`config.mk`:
```
export PLATFORM = asap7
export DESIGN_NAME = hash_row_coalescer_flat
export DESIGN_NICKNAME = d
export VERILOG_FILES = /design/src/rtl/hash_row_coalescer_if.sv /design/src/rtl/hash_row_coalescer.sv /design/src/flat_wrapper.sv
export SDC_FILE = /design/constraint.sdc
export NUM_CORES = 2
export LEC_CHECK = 0
export ABC_AREA = 1
export BUFFER_PORTS_ARGS = -buffer_cell BUFx3_ASAP7_75t_R
export CORE_UTILIZATION = 30
export CORNER = BC
export DETAILED_ROUTE_END_ITERATION = 8
export HOLD_SLACK_MARGIN = 8.0
export PLACE_DENSITY = 0.6
export SYNTH_ARGS = -nofsm -noshare
export SYNTH_HDL_FRONTEND = slang
export SYNTH_SLANG_ARGS = --single-unit
```
`constraint.sdc`:
```
# times in ps, capacitances in fF
create_clock -name clk -period 440 [get_ports clk]
set_input_delay 88 -clock clk [delete_from_list [all_inputs] [get_ports clk]]
set_output_delay 88 -clock clk [all_outputs]
set_load 3 [all_outputs]
```
`src/rtl/hash_row_coalescer_if.sv`:
```
// rtl/hash_row_coalescer_if.sv - beat input and row output bundle of the hash row coalescer
// slave is the coalescer side, master the producer/consumer side.
interface hash_row_coalescer_if #(
  parameter int LANES  = 16,
  parameter int ADDR_W = 32,
  parameter int MLEN_W = 5
);
  logic                      in_valid;
  logic                      in_ready;
  logic [ADDR_W-1:0]         in_head_addr;
  logic [LANES-1:0]          in_lane_mask;
  logic [LANES-1:0]          in_hist_valid;
  logic [LANES*ADDR_W-1:0]   in_hist_addr;
  logic [LANES*MLEN_W-1:0]   in_mlen;
  logic [LANES-1:0]          in_can_ext;
  logic [LANES*8-1:0]        in_data;
  logic                      in_delim;

  logic                      out_valid;
  logic                      out_ready;
  logic [ADDR_W-1:0]         out_head_addr;
  logic [LANES-1:0]          out_lane_mask;
  logic [LANES-1:0]          out_hist_valid;
  logic [LANES*ADDR_W-1:0]   out_hist_addr;
  logic [LANES*MLEN_W-1:0]   out_mlen;
  logic [LANES-1:0]          out_can_ext;
  logic [LANES*8-1:0]        out_data;
  logic                      out_delim;

  modport slave (
    input  in_valid, in_head_addr, in_lane_mask, in_hist_valid, in_hist_addr,
           in_mlen, in_can_ext, in_data, in_delim, out_ready,
    output in_ready, out_valid, out_head_addr, out_lane_mask, out_hist_valid,
           out_hist_addr, out_mlen, out_can_ext, out_data, out_delim
  );

  modport master (
    output in_valid, in_head_addr, in_lane_mask, in_hist_valid, in_hist_addr,
           in_mlen, in_can_ext, in_data, in_delim, out_ready,
    input  in_ready, out_valid, out_head_addr, out_lane_mask, out_hist_valid,
           out_hist_addr, out_mlen, out_can_ext, out_data, out_delim
  );
endinterface

```
`src/rtl/hash_row_coalescer.sv`:
```
// rtl/hash_row_coalescer.sv - merges sparse per-lane hash beats into dense registered rows
// Optional idle-timeout flush of partial rows: define HASH_ROW_COALESCER_TIMEOUT_EN.
module hash_row_coalescer #(
  parameter int LANES  = 16,
  parameter int ADDR_W = 32,
  parameter int MLEN_W = 5,
  parameter int CNT_W  = $clog2(LANES) + 1,
  parameter int TO_W   = 8
) (
  input  logic               clk,
  input  logic               rst_n,
  input  logic [CNT_W-1:0]   cfg_max_beats,
  input  logic [TO_W-1:0]    cfg_timeout,
  hash_row_coalescer_if.slave bus
);
  localparam logic [1:0] ST_RECV  = 2'b01;
  localparam logic [1:0] ST_FLUSH = 2'b10;

  typedef struct packed {
    logic [ADDR_W-1:0]       head;
    logic [LANES-1:0]        mask;
    logic [LANES-1:0]        hv;
    logic [LANES*ADDR_W-1:0] ha;
    logic [LANES*MLEN_W-1:0] mlen;
    logic [LANES-1:0]        ce;
    logic [LANES*8-1:0]      data;
    logic                    delim;
  } row_t;

  logic [1:0]       state_q, state_d;
  row_t             acc_q, acc_d, comb, ld_row;
  row_t             out_q, out_d;
  logic             out_valid_q, out_valid_d;
  logic [CNT_W-1:0] beat_cnt_q, beat_cnt_d, cnt_max;
  logic             in_recv, collision, to_fire, in_ready, beat_acc, acc_flush;
  logic             out_free, trigger, ld_en, clr;

  assign in_recv   = (state_q == ST_RECV);
  assign out_free  = !out_valid_q || bus.out_ready;
  assign collision = bus.in_valid && in_recv && |(acc_q.mask & bus.in_lane_mask);
  assign in_ready  = rst_n && in_recv && !collision && !to_fire;
  assign beat_acc  = bus.in_valid && in_ready;
  assign acc_flush = collision || to_fire;
  assign cnt_max   = (cfg_max_beats == '0) ? CNT_W'(1) : cfg_max_beats;

`ifdef HASH_ROW_COALESCER_TIMEOUT_EN
  logic [TO_W-1:0] to_cnt_q, to_cnt_d;

  // Fires on the cfg_timeout-th consecutive idle cycle of a non-empty accumulator.
  assign to_fire  = in_recv && (cfg_timeout != '0) && |acc_q.mask &&
                    (({1'b0, to_cnt_q} + (TO_W+1)'(1)) >= {1'b0, cfg_timeout});
  assign to_cnt_d = (in_recv && |acc_q.mask && !beat_acc && !ld_en)
                  ? ((&to_cnt_q) ? to_cnt_q : to_cnt_q + TO_W'(1)) : '0;

  always_ff @(posedge clk) begin
    if (!rst_n) to_cnt_q <= '0;
    else        to_cnt_q <= to_cnt_d;
  end
`else
  logic unused_cfg_timeout;
  assign unused_cfg_timeout = ^cfg_timeout;
  assign to_fire = 1'b0;
`endif

  // Accumulator merged with the current beat; unmasked lanes contribute nothing.
  always_comb begin
    comb       = acc_q;
    comb.head  = bus.in_head_addr;
    comb.data  = bus.in_data;
    comb.delim = bus.in_delim;
    comb.mask  = acc_q.mask | bus.in_lane_mask;
    comb.hv    = acc_q.hv | (bus.in_lane_mask & bus.in_hist_valid);
    comb.ce    = acc_q.ce | (bus.in_lane_mask & bus.in_can_ext);
    for (int i = 0; i < LANES; i++) begin
      comb.ha[i*ADDR_W +: ADDR_W] = acc_q.ha[i*ADDR_W +: ADDR_W] |
          (bus.in_hist_addr[i*ADDR_W +: ADDR_W] & {ADDR_W{bus.in_lane_mask[i]}});
      comb.mlen[i*MLEN_W +: MLEN_W] = acc_q.mlen[i*MLEN_W +: MLEN_W] |
          (bus.in_mlen[i*MLEN_W +: MLEN_W] & {MLEN_W{bus.in_lane_mask[i]}});
    end
  end

  assign trigger = (({1'b0, beat_cnt_q} + (CNT_W+1)'(1)) >= {1'b0, cnt_max}) ||
                   (&comb.mask) || bus.in_delim;

  always_comb begin
    state_d     = state_q;
    acc_d       = acc_q;
    beat_cnt_d  = beat_cnt_q;
    out_d       = out_q;
    out_valid_d = out_valid_q && !bus.out_ready;
    ld_en       = 1'b0;
    ld_row      = acc_q;
    clr         = 1'b0;
    case (state_q)
      ST_RECV: begin
        if (acc_flush) begin
          if (out_free) begin
            ld_en = 1'b1;
            clr   = 1'b1;
          end else begin
            state_d = ST_FLUSH;
          end
        end else if (beat_acc) begin
          if (trigger && out_free) begin
            ld_en  = 1'b1;
            ld_row = comb;
            clr    = 1'b1;
          end else if (trigger) begin
            acc_d   = comb;
            state_d = ST_FLUSH;
          end else begin
            acc_d      = comb;
            beat_cnt_d = (&beat_cnt_q) ? beat_cnt_q : beat_cnt_q + CNT_W'(1);
          end
        end
      end
      ST_FLUSH: begin
        if (out_free) begin
          ld_en   = 1'b1;
          clr     = 1'b1;
          state_d = ST_RECV;
        end
      end
      default: state_d = ST_RECV;
    endcase
    if (clr) begin
      acc_d      = '0;
      beat_cnt_d = '0;
    end
    // Rows with no history hit are dropped unless they carry the delimiter.
    if (ld_en && (|ld_row.hv || ld_row.delim)) begin
      out_d       = ld_row;
      out_d.mask  = ld_row.hv;
      out_valid_d = 1'b1;
    end
  end

  always_ff @(posedge clk) begin
    if (!rst_n) begin
      state_q     <= ST_RECV;
      acc_q       <= '0;
      beat_cnt_q  <= '0;
      out_q       <= '0;
      out_valid_q <= 1'b0;
    end else begin
      state_q     <= state_d;
      acc_q       <= acc_d;
      beat_cnt_q  <= beat_cnt_d;
      out_q       <= out_d;
      out_valid_q <= out_valid_d;
    end
  end

  assign bus.in_ready       = in_ready;
  assign bus.out_valid      = out_valid_q;
  assign bus.out_head_addr  = out_q.head;
  assign bus.out_lane_mask  = out_q.mask;
  assign bus.out_hist_valid = out_q.hv;
  assign bus.out_hist_addr  = out_q.ha;
  assign bus.out_mlen       = out_q.mlen;
  assign bus.out_can_ext    = out_q.ce;
  assign bus.out_data       = out_q.data;
  assign bus.out_delim      = out_q.delim;
endmodule

```
`src/flat_wrapper.sv`:
```
// flat-port wrapper written by rule: the top's interface ports become plain ports
module hash_row_coalescer_flat 
#(
  parameter int LANES  = 16,
  parameter int ADDR_W = 32,
  parameter int MLEN_W = 5,
  parameter int CNT_W  = $clog2(LANES) + 1,
  parameter int TO_W   = 8
)
  (clk, rst_n, cfg_max_beats, cfg_timeout, bus_in_valid, bus_in_head_addr, bus_in_lane_mask, bus_in_hist_valid, bus_in_hist_addr, bus_in_mlen, bus_in_can_ext, bus_in_data, bus_in_delim, bus_out_ready, bus_in_ready, bus_out_valid, bus_out_head_addr, bus_out_lane_mask, bus_out_hist_valid, bus_out_hist_addr, bus_out_mlen, bus_out_can_ext, bus_out_data, bus_out_delim);
  hash_row_coalescer_if #(.LANES(LANES), .ADDR_W(ADDR_W), .MLEN_W(MLEN_W)) bus_i ();
  input  logic clk;
  input  logic rst_n;
  input  logic [CNT_W-1:0] cfg_max_beats;
  input  logic [TO_W-1:0] cfg_timeout;
  input wire logic [$bits(bus_i.in_valid)-1:0] bus_in_valid;
  input wire logic [$bits(bus_i.in_head_addr)-1:0] bus_in_head_addr;
  input wire logic [$bits(bus_i.in_lane_mask)-1:0] bus_in_lane_mask;
  input wire logic [$bits(bus_i.in_hist_valid)-1:0] bus_in_hist_valid;
  input wire logic [$bits(bus_i.in_hist_addr)-1:0] bus_in_hist_addr;
  input wire logic [$bits(bus_i.in_mlen)-1:0] bus_in_mlen;
  input wire logic [$bits(bus_i.in_can_ext)-1:0] bus_in_can_ext;
  input wire logic [$bits(bus_i.in_data)-1:0] bus_in_data;
  input wire logic [$bits(bus_i.in_delim)-1:0] bus_in_delim;
  input wire logic [$bits(bus_i.out_ready)-1:0] bus_out_ready;
  output wire logic [$bits(bus_i.in_ready)-1:0] bus_in_ready;
  output wire logic [$bits(bus_i.out_valid)-1:0] bus_out_valid;
  output wire logic [$bits(bus_i.out_head_addr)-1:0] bus_out_head_addr;
  output wire logic [$bits(bus_i.out_lane_mask)-1:0] bus_out_lane_mask;
  output wire logic [$bits(bus_i.out_hist_valid)-1:0] bus_out_hist_valid;
  output wire logic [$bits(bus_i.out_hist_addr)-1:0] bus_out_hist_addr;
  output wire logic [$bits(bus_i.out_mlen)-1:0] bus_out_mlen;
  output wire logic [$bits(bus_i.out_can_ext)-1:0] bus_out_can_ext;
  output wire logic [$bits(bus_i.out_data)-1:0] bus_out_data;
  output wire logic [$bits(bus_i.out_delim)-1:0] bus_out_delim;
  assign bus_i.in_valid = bus_in_valid;
  assign bus_i.in_head_addr = bus_in_head_addr;
  assign bus_i.in_lane_mask = bus_in_lane_mask;
  assign bus_i.in_hist_valid = bus_in_hist_valid;
  assign bus_i.in_hist_addr = bus_in_hist_addr;
  assign bus_i.in_mlen = bus_in_mlen;
  assign bus_i.in_can_ext = bus_in_can_ext;
  assign bus_i.in_data = bus_in_data;
  assign bus_i.in_delim = bus_in_delim;
  assign bus_i.out_ready = bus_out_ready;
  assign bus_in_ready = bus_i.in_ready;
  assign bus_out_valid = bus_i.out_valid;
  assign bus_out_head_addr = bus_i.out_head_addr;
  assign bus_out_lane_mask = bus_i.out_lane_mask;
  assign bus_out_hist_valid = bus_i.out_hist_valid;
  assign bus_out_hist_addr = bus_i.out_hist_addr;
  assign bus_out_mlen = bus_i.out_mlen;
  assign bus_out_can_ext = bus_i.out_can_ext;
  assign bus_out_data = bus_i.out_data;
  assign bus_out_delim = bus_i.out_delim;
  hash_row_coalescer #(.LANES(LANES), .ADDR_W(ADDR_W), .MLEN_W(MLEN_W), .CNT_W(CNT_W), .TO_W(TO_W)) u_core (.clk(clk), .rst_n(rst_n), .cfg_max_beats(cfg_max_beats), .cfg_timeout(cfg_timeout), .bus(bus_i));
endmodule
```
==> results.ini <==
[timing]
finalCriticalPeriod_ps = 431.8
fmax_mhz = 2316
min_period_over_period_pct = 98.13
max-slew-margin-rel_pct = 5.265
hold_viol_final = 0
drv_slew = 0
tightestPinTransition_ps = 303.2
rsz0062_at_grt = no
clock_skew_ps = 12.79
setup_viol = 0

[setup_path]
critPathKind = flip-flop to flip-flop
worstPathRequired_ps = 532
start_kind = flip-flop
crit_arrival_ps = 524
critPathMaxFanout = 90
end_kind = flip-flop

[route]
first_iter_violations = 1216
drc = 0
vias = 88274
drtPass1Iterations = 6
wl_per_cell_um = 2.908
wl_um = 37160
antenna_left = 0
vias_per_cell = 6.909

[die]
coreArea_sq_mm = 0.003975
die_area_sq_mm = 0.004259
initial_utilization_pct = 30.20
rows = 233
die_w_um = 65.26
die_h_um = 65.26
io_pins = 1621

[power]
swShare_pct = 36.54
combPwrFrac_pct = 44.6
power_density_mw_per_mm2 = 15640
power_leakage_uw = 1.062
power.total_uw = 23000
pwr-share-seq_pct = 31.5
p_clk_share_pct = 23.8
power.internal_uw = 14590
ir_drop_mv = 5.228
power.switching_uw = 8403

[layout]
seqCellArea_sq_um = 464.8
instances_no_fill = 12776
n_antenna_cell = 0
areaGrowthSynthToFinish_pct = 22.51
fill_cells = 18513
fin_nets = 12826
multi_input_area_sq_um = 599.3
drive_gt1_share_pct = 48.31

[clocking]
insertion_delay_ps = 105
cts_buffers = 93
clockBufferDepth = 4
cts_tree = done
cts.sinks = 1594
htree_num_levels = 3
clk_pin_slew_ps = 16
cts_root_buf = BUFx16f

[logic_synthesis]
synth_fp_nets = 10394
seq_area_frac_synth_pct = 38.72
synthesis.instances = 9576
synth.top_cells.by_count = INVx1 (1632), DFFHQNx1 (1594), AO21x1 (1527)
synth_top_cell_by_area = DFFHQNx1
synth_top_area_share_pct = 38.72
async_reset_ff_share_pct = 0
synthTopCellsByArea = DFFHQNx1 (39%), NOR2x2 (15%), AO21x1 (11%)
avgSynthCellArea_sq_um = 0.1254
synth.distinct_cells = 32
synth_warnings = 1
ys_seq_elements = 1594
synth_area_sq_mm = 0.001201
synth-main-ff-cell = DFFHQNx1
synth_most_common_cell = INVx1

[global_routing]
first_global_vias = 78356
grt_pass1_wl_um = 52060
grt_max_degree = 94
grtUsageTotal_pct = 10.11
grt_overflow = 0

[placed_design]
dp_hpwl_um = 28600
place_congestion = 0.5963
dp.cells = 11660
portBuffers = 1612

[hold_path]
hold_path.class = input pin to flip-flop

[outcome]
status = complete, no violations

[run]
drv_cap = 0

==> state kept, by name, summed over array words and instances (netlist names) <==
register                  flops
u_core.acc_q                801
u_core.beat_cnt_q             5
u_core.bus.out_can_ext       16
u_core.bus.out_data         128
u_core.bus.out_delim          1
u_core.bus.out_head_addr     32
u_core.bus.out_hist_addr    512
u_core.bus.out_lane_mask     16
u_core.bus.out_mlen          80
u_core.bus.out_valid          1
u_core.state_q                2
==> power by group through the flow <==
stage / clock, uW / sequential, uW / combinational (uW)
6_report: 5480 / 7250 / 10300
2_1_floorplan: 0 / 7430 / 7880
4_1_cts: 5540 / 7260 / 10300
3_5_place_dp: 0 / 7450 / 10100
3_3_place_gp: 0 / 7450 / 10000
5_1_grt: 5680 / 7270 / 10700
==> layout by cell type, fill, tap and decap left out, drive strengths merged <==
cell type  synthesis  layout
CKINVDC            0       5
NOR3               1       1
OAI21            676     676
OAI22              3       3
INV             1635    1650
NAND2            412     412
AND3             130     130
AO221              1       1
BUF              673    3152
NAND3             10      10
XOR2               3       3
NOR2            1288    1288
AOI21            179     179
AND2            1255    1255
XNOR2              1       1
AOI211             2       2
OR2                2       2
AOI22              4       4
DFFHQN          1594    1594
OA211            175     175
AO21            1527    1527
OA21               5       5
==> cell type report <==
type,count,share of cell area [%]
flip-flops and latches,1594,31.60
inverters,1635,4.875
well taps,701,1.390
repair buffers,3010,17.84
clock buffers,142,3.327
clock inverters,20,0.2191
multi-input cells,5674,40.74
==> per-stage QoR <==
stage / setup WS, ps / hold slack [ps] / TNS (ps) / instance area (sq um) / utilization (%)
floorplan: 58.99 / 38.98 / 0 / 1201 / -
global placement: -34.78 / 40.34 / -21715 / 1349 / 33.94
detailed placement: -36.47 / 40.45 / -22557 / 1349 / 33.94
CTS: 14.32 / 8.016 / 0 / 1471 / 37.00
global route: 6.605 / 18.68 / 0 / 1471 / 37.00
finish: 8.235 / 29.11 / 0 / 1471 / 37.00
==> final timing paths <==
| check | from | slack [ps] | endpoint | depth (start not counted) |
|---|---|---|---|---|
| max | u_core.beat_cnt_q[2] | 8 | u_core.bus.out_mlen[67] | 15 |
| min | bus_in_head_addr[1] | 29 | u_core.bus.out_head_addr[1] | 6 |
| max reg2reg | u_core.beat_cnt_q[2] | 8 | u_core.bus.out_mlen[67] | 15 |
| min reg2reg | u_core.acc_q[760] | 40 | u_core.acc_q[760] | 1 |
==> layer usage <==
layer	part of all wire [%]	GRT usage [%]	wire length (um)	vias up
M1	-	-	-	34244
M2	39	23.62	14480	47736
M3	44	18.81	16250	5169
M4	12	4.244	4483	1093
M5	5.2	3.080	1942	18
M6	0.0027	0	1	14
M7	0	0	0	-
==> critical path, stage by stage (launching register included) <==
cell	delay, ps
DFFHQNx1	45
INVx2	15
NAND2x2	18
XOR2x1	22
NOR2x1	10
NOR2x1	13
NOR2x2	14
OAI21x1	18
NOR2x2	21
BUFx6f	21
BUFx3	17
BUFx3	21
BUFx6f	20
AO21x1	50
OAI21x1	13
NOR2x1	10
==> repair_timing <==
| item | 4_1_cts | 5_1_grt |
|---|---|---|
| resized for setup | 0 | 2 |
| endpoints found under the hold margin | 1137 | 0 |
| setup buffers | 0 | 1 |
| hold buffers | 953 | 0 |
| setup endpoints to repair | 0 | 60 |
==> cells by family after synthesis <==
| kind of cell | synth area share, % |
|---|---|
| compound gates | 21.30 |
| xor+xnor | 0.05587 |
| buf+inv | 11.39 |
| flops | 38.72 |
| simple gates | 28.54 |
Note: power is estimated with default switching activity, not from simulation.
